[src/rtl/codec_5b6b_pkg.sv]
// ============================================================================
// Module      : codec_5b6b_pkg
// Description : Shared types and constants for the 5b/6b encoder/decoder pair:
//               running-disparity type, symbol classes, bit-order indices of
//               the 6b symbol (abcdei) and the K.28 6b codes.
// Revision    : 1.0 - initial release
// ============================================================================
`default_nettype none

package codec_5b6b_pkg;

   // Running disparity state
   typedef enum logic {
      RD_NEG = 1'b0,
      RD_POS = 1'b1
   } rd_e;

   // Disparity class of a received 6b symbol
   typedef enum logic [1:0] {
      CLS_NEUTRAL = 2'd0,
      CLS_POS     = 2'd1,
      CLS_NEG     = 2'd2,
      CLS_INVALID = 2'd3
   } cls_e;

   // Bit positions of the 6b line symbol on the parallel bus
   localparam int c_BIT_A = 0;
   localparam int c_BIT_B = 1;
   localparam int c_BIT_C = 2;
   localparam int c_BIT_D = 3;
   localparam int c_BIT_E = 4;
   localparam int c_BIT_I = 5;

   // K.28 6b codes, written in transmission order abcdei
   localparam logic [5:0] c_K28_RDN  = 6'b001111;
   localparam logic [5:0] c_K28_RDP  = 6'b110000;
   localparam logic [4:0] c_K28_DATA = 5'b11100;

   // Number of ones in a 6b symbol
   function automatic logic [2:0] ones6(input logic [5:0] sym);
      logic [2:0] cnt;
      cnt = 3'd0;
      for (int k = 0; k < 6; k++) begin
         cnt = cnt + {2'b00, sym[k]};
      end
      return cnt;
   endfunction

endpackage

`default_nettype wire

[src/rtl/decoder_6b5b_lut.sv]
// ============================================================================
// Module      : decoder_6b5b_lut
// Description : Combinational 6b->5b lookup: decoded EDCBA, table hit, K.28
//               flag, ones-count class and per-RD legality of the symbol.
// Revision    : 1.0 - initial release
// ============================================================================
`default_nettype none

module decoder_6b5b_lut
   import codec_5b6b_pkg::*;
(
   input  logic [5:0] i_data_in,
   output logic [4:0] o_data,
   output logic       o_hit,
   output logic       o_k28,
   output cls_e       o_cls,
   output logic       o_bad_in_neg,
   output logic       o_bad_in_pos
);

   // Neutral D.7 codes: each is only legal under one running disparity
   localparam logic [5:0] c_D7_RDN = 6'b111000;
   localparam logic [5:0] c_D7_RDP = 6'b000111;

   logic [5:0] w_abcdei;
   logic [2:0] w_ones;

   assign w_abcdei = {i_data_in[c_BIT_A], i_data_in[c_BIT_B], i_data_in[c_BIT_C],
                      i_data_in[c_BIT_D], i_data_in[c_BIT_E], i_data_in[c_BIT_I]};
   assign w_ones   = ones6(w_abcdei);

   // Table lookup; both RD variants of each code map to the same data value
   always_comb begin
      o_data = 5'd0;
      o_hit  = 1'b1;
      o_k28  = 1'b0;
      case (w_abcdei)
         6'b100111, 6'b011000: o_data = 5'd0;
         6'b011101, 6'b100010: o_data = 5'd1;
         6'b101101, 6'b010010: o_data = 5'd2;
         6'b110001:            o_data = 5'd3;
         6'b110101, 6'b001010: o_data = 5'd4;
         6'b101001:            o_data = 5'd5;
         6'b011001:            o_data = 5'd6;
         c_D7_RDN, c_D7_RDP:   o_data = 5'd7;
         6'b111001, 6'b000110: o_data = 5'd8;
         6'b100101:            o_data = 5'd9;
         6'b010101:            o_data = 5'd10;
         6'b110100:            o_data = 5'd11;
         6'b001101:            o_data = 5'd12;
         6'b101100:            o_data = 5'd13;
         6'b011100:            o_data = 5'd14;
         6'b010111, 6'b101000: o_data = 5'd15;
         6'b011011, 6'b100100: o_data = 5'd16;
         6'b100011:            o_data = 5'd17;
         6'b010011:            o_data = 5'd18;
         6'b110010:            o_data = 5'd19;
         6'b001011:            o_data = 5'd20;
         6'b101010:            o_data = 5'd21;
         6'b011010:            o_data = 5'd22;
         6'b111010, 6'b000101: o_data = 5'd23;
         6'b110011, 6'b001100: o_data = 5'd24;
         6'b100110:            o_data = 5'd25;
         6'b010110:            o_data = 5'd26;
         6'b110110, 6'b001001: o_data = 5'd27;
         6'b001110:            o_data = 5'd28;
         6'b101110, 6'b010001: o_data = 5'd29;
         6'b011110, 6'b100001: o_data = 5'd30;
         6'b101011, 6'b010100: o_data = 5'd31;
         c_K28_RDN, c_K28_RDP: begin
            o_data = c_K28_DATA;
            o_k28  = 1'b1;
         end
         default:              o_hit  = 1'b0;
      endcase
   end

   // Disparity class from the ones count (table hits only have 2, 3 or 4 ones)
   always_comb begin
      o_cls = CLS_INVALID;
      if (o_hit) begin
         case (w_ones)
            3'd4:    o_cls = CLS_POS;
            3'd2:    o_cls = CLS_NEG;
            default: o_cls = CLS_NEUTRAL;
         endcase
      end
   end

   // Symbols that cannot legally follow the given running disparity
   assign o_bad_in_neg = o_hit && ((o_cls == CLS_NEG) || (w_abcdei == c_D7_RDP));
   assign o_bad_in_pos = o_hit && ((o_cls == CLS_POS) || (w_abcdei == c_D7_RDN));

endmodule

`default_nettype wire

[src/rtl/decoder_6b5b.sv]
// ============================================================================
// Module      : decoder_6b5b
// Description : 6b/5b decoder with running-disparity tracking, code and
//               disparity error detection, one-cycle registered outputs.
//               Optional error counter enabled by DECODER_6B5B_ERR_CNT_EN.
// Revision    : 1.0 - initial release
// ============================================================================
`default_nettype none

module decoder_6b5b
   import codec_5b6b_pkg::*;
(
   input  logic       i_clk,
   input  logic       i_rst,
   input  logic [5:0] i_data_in,
   input  logic       i_enb,
   input  logic       i_rd_in,
   input  logic       i_rd_ld,
   output logic [4:0] o_data_out,
   output logic       o_rd_out,
   output logic       o_valid,
   output logic       o_k28,
   output logic       o_code_err,
   output logic       o_disp_err
`ifdef DECODER_6B5B_ERR_CNT_EN
   ,
   output logic [7:0] o_err_cnt
`endif
);

   rd_e        r_rd;
   rd_e        w_rd_cur;
   rd_e        w_rd_next;
   logic [4:0] w_lut_data;
   logic       w_lut_hit;
   logic       w_lut_k28;
   cls_e       w_lut_cls;
   logic       w_bad_in_neg;
   logic       w_bad_in_pos;
   logic [4:0] w_data_d;
   logic       w_k28_d;
   logic       w_code_err_d;
   logic       w_disp_err_d;

   decoder_6b5b_lut u_lut (
      .i_data_in    (i_data_in),
      .o_data       (w_lut_data),
      .o_hit        (w_lut_hit),
      .o_k28        (w_lut_k28),
      .o_cls        (w_lut_cls),
      .o_bad_in_neg (w_bad_in_neg),
      .o_bad_in_pos (w_bad_in_pos)
   );

   // A load in the same cycle replaces the RD the symbol is checked against
   assign w_rd_cur = i_rd_ld ? rd_e'(i_rd_in) : r_rd;

   // RD state register
   always_ff @(posedge i_clk) begin
      if (i_rst) r_rd <= RD_NEG;
      else       r_rd <= w_rd_next;
   end

   // RD next state: unbalanced symbols set RD, neutral and invalid keep it
   always_comb begin
      w_rd_next = w_rd_cur;
      if (i_enb) begin
         case (w_lut_cls)
            CLS_POS: w_rd_next = RD_POS;
            CLS_NEG: w_rd_next = RD_NEG;
            default: w_rd_next = w_rd_cur;
         endcase
      end
   end

   // Decode results for the symbol on the bus this cycle
   always_comb begin
      w_code_err_d = !w_lut_hit;
      w_data_d     = w_lut_hit ? w_lut_data : 5'd0;
      w_k28_d      = w_lut_hit && w_lut_k28;
      w_disp_err_d = (w_rd_cur == RD_POS) ? w_bad_in_pos : w_bad_in_neg;
   end

   // Output registers; results held while no symbol is accepted
   always_ff @(posedge i_clk) begin
      if (i_rst) begin
         o_valid    <= 1'b0;
         o_data_out <= 5'd0;
         o_k28      <= 1'b0;
         o_code_err <= 1'b0;
         o_disp_err <= 1'b0;
      end else begin
         o_valid <= i_enb;
         if (i_enb) begin
            o_data_out <= w_data_d;
            o_k28      <= w_k28_d;
            o_code_err <= w_code_err_d;
            o_disp_err <= w_disp_err_d;
         end
      end
   end

   assign o_rd_out = r_rd;

`ifdef DECODER_6B5B_ERR_CNT_EN
   logic [7:0] r_err_cnt;

   // Saturating count of accepted symbols carrying any error
   always_ff @(posedge i_clk) begin
      if (i_rst) begin
         r_err_cnt <= 8'd0;
      end else if (i_enb && (w_code_err_d || w_disp_err_d) && (r_err_cnt != 8'hFF)) begin
         r_err_cnt <= r_err_cnt + 8'd1;
      end
   end

   assign o_err_cnt = r_err_cnt;
`endif

endmodule

`default_nettype wire

[config.mk]
export PLATFORM = asap7
export DESIGN_NAME = decoder_6b5b
export DESIGN_NICKNAME = d
export VERILOG_FILES = /design/src/rtl/codec_5b6b_pkg.sv /design/src/rtl/decoder_6b5b_lut.sv /design/src/rtl/decoder_6b5b.sv
export SDC_FILE = /design/constraint.sdc
export NUM_CORES = 1
export LEC_CHECK = 0
export ABC_CLOCK_PERIOD_IN_PS = 330
export BUFFER_PORTS_ARGS = -buffer_cell BUFx2_ASAP7_75t_R
export CAP_MARGIN = 40
export CORE_ASPECT_RATIO = 0.6
export CORE_MARGIN = 2.5
export CORE_UTILIZATION = 58
export CORNER = BC
export DETAILED_ROUTE_END_ITERATION = 10
export GPL_TIMING_DRIVEN = 1
export PLACE_DENSITY = 0.81
export SYNTH_ARGS = -nofsm -noshare
export SYNTH_HDL_FRONTEND = slang
export SYNTH_SLANG_ARGS = --single-unit
[constraint.sdc]
# times in ps, capacitances in fF
create_clock -name i_clk -period 330 [get_ports i_clk]
set_clock_uncertainty 20 [all_clocks]
set_input_delay 16.5 -clock i_clk [delete_from_list [all_inputs] [get_ports i_clk]]
set_output_delay 16.5 -clock i_clk [all_outputs]
set_load 5 [all_outputs]
Word-level counts from Yosys, hierarchy flattened
Cells that the tools add are included.
{"block": "op_classes", "addsub": 5, "n_eq_ne": 52, "mux": 10, "reduce_logical": 22}
{"op": "5-bit case mux with 31 select lines", "count": 1}
{"op": "6-bit == test (second input constant)", "count": 24}
{"op": "6-bit by 5-bit == test with 1-bit output (second input constant)", "count": 14}
{"op": "48-bit OR reduction", "count": 1}
{"op": "6-bit by 4-bit == test with 1-bit output (second input constant)", "count": 7}
{"op": "2-bit OR reduction", "count": 14}
{"op": "6-bit by 3-bit == test with 1-bit output (second input constant)", "count": 3}
{"op": "3-bit by 1-bit adder with 3-bit output", "count": 4}
{"op": "1-bit two-way mux", "count": 5}
{"op": "5-bit two-way mux", "count": 1}
{"op": "2-bit case mux with 2 select lines", "count": 1}
{"op": "3-bit by 2-bit == test with 1-bit output (second input constant)", "count": 1}
{"op": "3-bit == test (second input constant)", "count": 1}
{"op": "1-bit logical AND", "count": 3}
{"op": "3-bit OR reduction", "count": 1}
{"op": "1-bit by 1-bit adder with 2-bit output", "count": 1}
{"op": "2-bit by 1-bit == test with 1-bit output (second input constant)", "count": 1}
{"op": "2-bit == test (second input constant)", "count": 1}
{"op": "1-bit logical OR", "count": 2}
{"op": "2-bit two-way mux", "count": 1}
{"op": "1-bit case mux with 2 select lines", "count": 1}
{"op": "1-bit zero test", "count": 1}
{"block": "totals", "reg_bits": 10, "inputBits": 11, "output_inout_bits": 10, "elab_cells": 95}

Depth between registers and ports, before layout
Gate-level depths: netlist of run 1.
{"block": "depth", "word_depth": 12, "ltp_mapped": 10, "depth_no_buf": 8}

Hierarchy
Synthesis of run 1 repeated with hierarchy kept, for this count alone.
{"block": "unflattened", "cells_unflattened": 174, "area_unflattened_um2": 19.246}
{"mod": "decoder_6b5b_lut", "instances": 1, "cells_each": 117, "area_each_um2": 12.101, "seq_area_each_um2": 0.000}
{"mod": "decoder_6b5b", "instances": 1, "cells_each": 57, "area_each_um2": 7.144, "seq_area_each_um2": 2.916}

Worst setup path before layout of run 1
Ideal clock, no wire load.
{"block": "synth_path", "path_type": "in2reg", "from": "input port i_data_in[0]", "to": "register o_disp_err", "setup_time_ps": 9.4, "arrival_time_ps": 224.1, "required_ps": 300.6, "path_slack_ps": 76.5, "path_stages": 8, "path_buffers": 0, "path_cell_list": "FAx1 XOR2x2 FAx1 INVx1 OA211x2 OA21x2 AO221x1 AO32x2"}
{"block": "synth_between", "elab_chain_cells": 8, "word_cells_on_any_way": 62, "cone_classes": "add/sub: 1; eq/ne: 52; mux: 4; reduce/logical: 5"}
{"element": "start, declared", "line": "decoder_6b5b.sv:15", "source": "input logic [5:0] i_data_in,"}
{"element": "3-bit by 1-bit adder with 3-bit output (tied with other cells)", "line": "codec_5b6b_pkg.sv:44", "source": "cnt = cnt + {2'b00, sym[k]};"}
{"element": "3-bit by 2-bit == test with 1-bit output (tied with other cells)", "line": "decoder_6b5b_lut.sv:82", "source": "case (w_ones)"}
{"element": "2-bit case mux with 2 select lines or 1-bit two-way mux (tied branches)", "line": "decoder_6b5b_lut.sv:82, decoder_6b5b_lut.sv:37"}
{"element": "2-bit two-way mux", "line": "decoder_6b5b_lut.sv:81", "source": "if (o_hit) begin"}
{"element": "2-bit == test or 2-bit by 1-bit == test with 1-bit output (tied branches)", "line": "decoder_6b5b_lut.sv:91, decoder_6b5b_lut.sv:92"}
{"element": "1-bit logical OR (on tied branches)", "line": "decoder_6b5b_lut.sv:91, decoder_6b5b_lut.sv:92"}
{"element": "1-bit logical AND (on tied branches)", "line": "decoder_6b5b_lut.sv:91, decoder_6b5b_lut.sv:92"}
{"element": "1-bit two-way mux *", "line": "decoder_6b5b.sv:81", "source": "w_disp_err_d = (w_rd_cur == RD_POS) ? w_bad_in_pos : w_bad_in_neg;"}
{"element": "end signal, assigned", "line": "decoder_6b5b.sv:98", "source": "o_disp_err <= w_disp_err_d;"}
{"element": "end, declared", "line": "decoder_6b5b.sv:24", "source": "output logic o_disp_err"}
Every way passes the cells marked *; elsewhere a longest branch is shown, timed or not.
A chain may end at the register's enable or synchronous reset.

Final worst setup path of run 1
Same ends and word-level chain as after synthesis.

==> flow_summary.json, run 1 <==
{
  "cts_buffers": 3,
  "post_drt_wl_per_cell_um": 2.00,
  "ys_types": 39,
  "ant_nets": 0,
  "layout_common_cells": "BUFx2 (28), INVx1 (22), AND3x1 (17)",
  "overflow": 0,
  "clk_pin_slew_ps": 15,
  "core-area_um2": 34.1,
  "clock_sinks": 10,
  "regArea_um2": 2.92,
  "routed_via_density": 7.79,
  "drc": 0,
  "status": "completed",
  "drt-initial-drc-count": 79,
  "num_io_pins": 21,
  "arrival_ps": 253,
  "pwr-share-clk_pct": 19.1,
  "pwr-share-comb_pct": 53.3,
  "p_leak_nw": 14.5,
  "reg2regPathDepth": 5,
  "setup_viol": 0,
  "slowest_delay_ps": 56,
  "ys_seq_area_share_pct": 13.3,
  "dr.pass1.iters": 4,
  "tns_ps": 0,
  "drive_gt1_share_pct": 37.4,
  "avgSynthCellArea_um2": 0.109,
  "nNetsFinal": 228,
  "seqPwrFrac_pct": 27.6,
  "cts_tree": "done",
  "wl_m2_um": 174,
  "start_util_pct": 64.2,
  "switchingPower_mw": 0.0749,
  "layout_commonest_cell": "BUFx2",
  "path_common_cell": "FAx1",
  "min_period_over_period_pct": 74.1,
  "p_per_area_nw_per_um2": 8110,
  "setup_ws_ps": 85.4,
  "p_int_mw": 0.117,
  "grt_pass1_wl_um": 803,
  "cp-start-kind": "input port",
  "routed_wl_um": 491,
  "wl_m3_um": 220,
  "gp_congestion": 0.535,
  "row_count": 16,
  "clk_latency_ps": 30,
  "syn-num-nets": 214,
  "dp_hpwl_um": 358,
  "vias": 1917,
  "grt_max_degree": 32,
  "fmax_ghz": 4.09,
  "place_ws_ps": 47.4,
  "peakVddDrop_mv": 2.07,
  "hp-class": "input port to flip-flop",
  "die_w_um": 12.9,
  "ys_seq_elements": 10,
  "placed_cell_area_um2": 22.9,
  "m4_length_um": 80,
  "synth_top_cell_area_share_pct": 13.3,
  "htreeDepth": 1,
  "fillers": 185,
  "fin_crit_ps": 245,
  "yosys-top-cells-area": "DFFHQNx1 (13%), AND3x1 (6.8%), AO21x1 (6.0%)",
  "io_buffers": 20,
  "drv_cap": 0,
  "grt_pass1_vias": 1701,
  "netSwitchingFraction_pct": 39.1,
  "rsz0062_at_grt": "false",
  "cp_cell_sequence": "BUFx2 > FAx1 > XOR2x2 > FAx1 > INVx1 > OA211x2 > OA21x2 > AO221x1 > AO32x2",
  "tightest_slew_ps": 67.6,
  "critPathSlowestCell": "FAx1",
  "synth_ff_type": "DFFHQNx1",
  "async_reset_ff_share_pct": 0,
  "antenna_cells": 0,
  "clockBufferDepth": 2,
  "stdcell_area_um2": 23.6,
  "relSlewSlack_pct": 78.9,
  "grt_usage_pct": 4.70,
  "yosysWarningCount": 1,
  "maxSlewViolCount": 0,
  "fin_total_pwr_mw": 0.192,
  "hold_viol_final": 0,
  "crit_type": "input port to flip-flop",
  "synth_cells": 201,
  "clock-root-buffer": "BUFx2",
  "min_path_cells": 4,
  "crit_required_ps": 338,
  "synthDominantAreaCellType": "DFFHQNx1",
  "multi_input_area_um2": 16.1,
  "die-area_um2": 126,
  "syn_area_um2": 21.9,
  "post_cts_resize_count": 0,
  "worstSetupEndpointType": "flip-flop",
  "areaGrowthSynthToFinish_pct": 8.21,
  "fp.dieH_um": 9.75,
  "crit_fanout": 4
}
-- final timing paths --
path / slack (ps) / end / from
worst max-delay path: 85 / o_disp_err$_SDFFE_PP0P_ / i_data_in[0]
worst min-delay path: 1 / o_rd_out$_SDFF_PP0_ / i_rd_in
worst max register to register: 186 / o_disp_err$_SDFFE_PP0P_ / o_rd_out$_SDFF_PP0_
worst min register to register: 22 / o_data_out[4]$_SDFFE_PP0P_ / o_data_out[4]$_SDFFE_PP0P_
-- critical path, delay by kind of cell --
family | cells | cell delay (ps)
xor gates and xnor gates | 1 | 30
buffers and inverters | 2 | 35
AOI/OAI and AO/OA | 4 | 95
adders and majority gates | 2 | 75
-- cell usage after synthesis, types with 3 or more instances --
cell	number
BUFx2	13
OR2x2	3
OAI21x1	5
AOI21x1	3
OR5x1	4
BUFx3	6
AND3x1	17
OR3x1	7
NOR2x1	5
AO21x1	15
AND4x1	4
INVx1	22
AOI221x1	4
XOR2x2	3
OA211x2	9
AND2x2	11
OA21x2	9
OR4x1	7
AO221x1	3
XNOR2x2	3
NAND2x1	10
DFFHQNx1	10
AO32x1	6
-- flip-flops by register name, summed over array words and instances (netlist names) --
signal and count:
o_code_err 1, o_data_out 5, o_disp_err 1, o_k28 1, o_rd_out 1, o_valid 1
-- through the flow --
step                hold slack (ps)  std cells  util (%)
floorplan                      10.4        201         -
global placement               13.7        237      67.4
detailed placement             13.8        237      67.4
CTS                            1.45        246      69.4
global route                   1.69        246      69.4
finish                         1.43        246      69.4
-- what timing repair did --
item	CTS	global route
endpoints found under the setup margin	0	0
hold endpoints to repair	7	0
setup buffers	0	0
hold buffers	5	0
-- area by class of cell --
type	count	share of cell area (%)
multi-input combinational	146	68.2
sequential	10	12.3
timing repair buffer	30	9.56
inverter	24	4.56
tap	32	3.95
clock buffer	4	1.42
-- kinds of logic (layout without fill, tap and decap cells) --
| family | count (synthesis) | in the layout | synth area share, % |
|---|---|---|---|
| simple gates | 73 | 73 | 31.9 |
| compound gates | 62 | 62 | 33.6 |
| buf+inv | 45 | 58 | 12.9 |
| flops | 10 | 10 | 13.3 |
| xor+xnor | 7 | 7 | 5.20 |
| fa+ha+maj | 4 | 4 | 3.07 |
-- layer usage --
metal  part of all wire [%]  GRT usage (%)  up-vias
M7                        0              0        -
M6                        0              0        0
M5                      3.1           1.24        0
M4                       16           1.97       17
M3                       45           8.31      155
M2                       35           11.4      991
M1                        -              -      754
-- power by group through the flow --
| stage | logic [mW] | registers (mW) | clock network, mW |
|---|---|---|---|
| 6_report | 0.102 | 0.0530 | 0.0366 |
| 5_1_grt | 0.106 | 0.0531 | 0.0387 |
| 4_1_cts | 0.102 | 0.0530 | 0.0366 |
| 3_5_place_dp | 0.100 | 0.0544 | 0 |
| 3_3_place_gp | 0.0992 | 0.0543 | 0 |
| 2_1_floorplan | 0.0893 | 0.0542 | 0 |
Note: power is estimated with default switching activity, not from simulation.
==> run 2, diff against run 1 <==
--- a/config.mk
+++ b/config.mk
@@ -5,7 +5,7 @@
 export SDC_FILE = /design/constraint.sdc
 export NUM_CORES = 1
 export LEC_CHECK = 0
-export ABC_CLOCK_PERIOD_IN_PS = 330
+export ABC_CLOCK_PERIOD_IN_PS = 250
 export BUFFER_PORTS_ARGS = -buffer_cell BUFx2_ASAP7_75t_R
 export CAP_MARGIN = 40
 export CORE_ASPECT_RATIO = 0.6
==> constraint.sdc (replaced) <==
# times in ps, capacitances in fF
create_clock -name i_clk -period 250 [get_ports i_clk]
set_clock_uncertainty 20 [all_clocks]
set_input_delay 12.5 -clock i_clk [delete_from_list [all_inputs] [get_ports i_clk]]
set_output_delay 12.5 -clock i_clk [all_outputs]
set_load 5 [all_outputs]
==> flow_summary.json, run 2 (same netlist as run 1, synthesis figures left out) <==
{
  "status": "completed",
  "die_w_um": 12.9,
  "cp_cell_sequence": "BUFx2 > FAx1 > XOR2x2 > FAx1 > INVx1 > BUFx3 > NOR2x1 > OA21x2 > AO221x1 > AO32x2",
  "grt_usage_pct": 5.05,
  "dp_cells": 246,
  "dr.pass1.iters": 3,
  "wl_m2_um": 186,
  "overflow": 0,
  "clockBufferDepth": 2,
  "clk_latency_ps": 29,
  "drv_cap": 0,
  "grt_pass1_vias": 1745,
  "cts_buffers": 3,
  "timing.rr.start": "o_rd_out$_SDFF_PP0_",
  "drive_gt1_share_pct": 39.6,
  "row_count": 16,
  "clock_sinks": 10,
  "largest_register": "o_data_out",
  "fin_cells": 254,
  "drt-initial-drc-count": 67,
  "placed_cell_area_um2": 23.7,
  "num_io_pins": 21,
  "min_from": "i_enb",
  "min_path_cells": 3,
  "fmax_ghz": 4.56,
  "regArea_um2": 2.92,
  "clk_pin_slew_ps": 14,
  "crit_path_start": "i_data_in[4]",
  "fin_total_pwr_mw": 0.250,
  "p_leak_nw": 15.0,
  "antenna_cells": 0,
  "nNetsFinal": 237,
  "routed_wl_um": 530,
  "peakVddDrop_mv": 2.29,
  "hp-class": "input port to flip-flop",
  "slowest_delay_ps": 49,
  "drc": 0,
  "layout_common_cells": "BUFx2 (28), INVx1 (22), AND3x1 (17)",
  "critPathSlowestCell": "FAx1",
  "grt_max_degree": 32,
  "cp-start-kind": "input port",
  "htreeDepth": 1,
  "reg2regPathDepth": 5,
  "crit_type": "input port to flip-flop",
  "fin_crit_ps": 219,
  "fillers": 195,
  "final_core_util_pct": 71.4,
  "m4_length_um": 84,
  "areaGrowthSynthToFinish_pct": 11.3,
  "relSlewSlack_pct": 80.7,
  "stdcell_area_um2": 24.3,
  "clock-root-buffer": "BUFx2",
  "layout_commonest_cell": "BUFx2",
  "ant_nets": 0,
  "setup_viol": 0,
  "io_buffers": 20,
  "maxSlewViolCount": 0,
  "post_drt_wl_per_cell_um": 2.09,
  "grt_pass1_wl_um": 869,
  "wl_m3_um": 248,
  "vias": 2003,
  "multi_input_area_um2": 16.1,
  "crit_required_ps": 258,
  "min_period_over_period_pct": 87.6,
  "rsz0062_at_grt": "false",
  "fp.dieH_um": 9.75,
  "crit_fanout": 3,
  "core-area_um2": 34.1,
  "dp_hpwl_um": 397,
  "p_per_area_nw_per_um2": 10300,
  "tightest_slew_ps": 61.7,
  "setup_ws_ps": 30.9,
  "worstSetupEndpointType": "flip-flop",
  "arrival_ps": 227,
  "routed_via_density": 7.89,
  "hold_viol_final": 0,
  "die-area_um2": 126,
  "gp_congestion": 0.544,
  "place_ws_ps": -5.82,
  "start_util_pct": 64.2,
  "cts_tree": "done",
  "largest_reg_flops": 5,
  "path_common_cell": "FAx1"
}
[run 2: per-stage QoR]
stage          TNS (ps)  hold slack, ps
5_1_grt               0           0.610
2_1_floorplan         0            6.38
3_5_place_dp      -5.82            9.89
6_report              0           0.641
3_3_place_gp     -0.617            9.80
4_1_cts               0           0.278
[run 2: cell type report]
class                      instances  share of cell area, %
clock buffer                       3                  0.899
inverter                          24                   4.44
multi-input combinational        146                   66.3
sequential                        10                   12.0
tap                               32                   3.84
timing repair buffer              39                   12.5
[run 2: report_power, final]
| part | switching (mW) | internal [mW] |
|---|---|---|
| sequential | 0.00321 | 0.0669 |
| combinational | 0.0758 | 0.0671 |
| clock | 0.0205 | 0.0162 |
[run 2: layer usage]
layer / up-vias / share of wire [%] / track usage [%]
M3: 188 / 47 / 9.57
M7: - / 0 / 0
M6: 0 / 0 / 0
M4: 12 / 16 / 1.94
M1: 770 / - / -
M5: 0 / 1.9 / 0.891
M2: 1033 / 35 / 12.0
[run 2: worst paths after layout]
check | to | slack, ps
worst max register to register | o_disp_err$_SDFFE_PP0P_ | 103
worst min register to register | o_data_out[3]$_SDFFE_PP0P_ | 22
worst min-delay path | o_valid$_SDFF_PP0_ | 0.6
worst max-delay path | o_disp_err$_SDFFE_PP0P_ | 31
[run 2: critical path: cells and delay by family]
kind	cells	cell delay, ps
buffers and inverters	3	44
xor gates and xnor gates	1	34
adders and majority gates	2	65
and+or+nand+nor	1	9
AOI/OAI and AO/OA	3	62
[run 2: timing repair]
| item | CTS | global route |
|---|---|---|
| hold buffers | 5 | 0 |
| resized for setup | 0 | 0 |
| setup buffers | 0 | 0 |
| endpoints found under the hold margin | 7 | 0 |
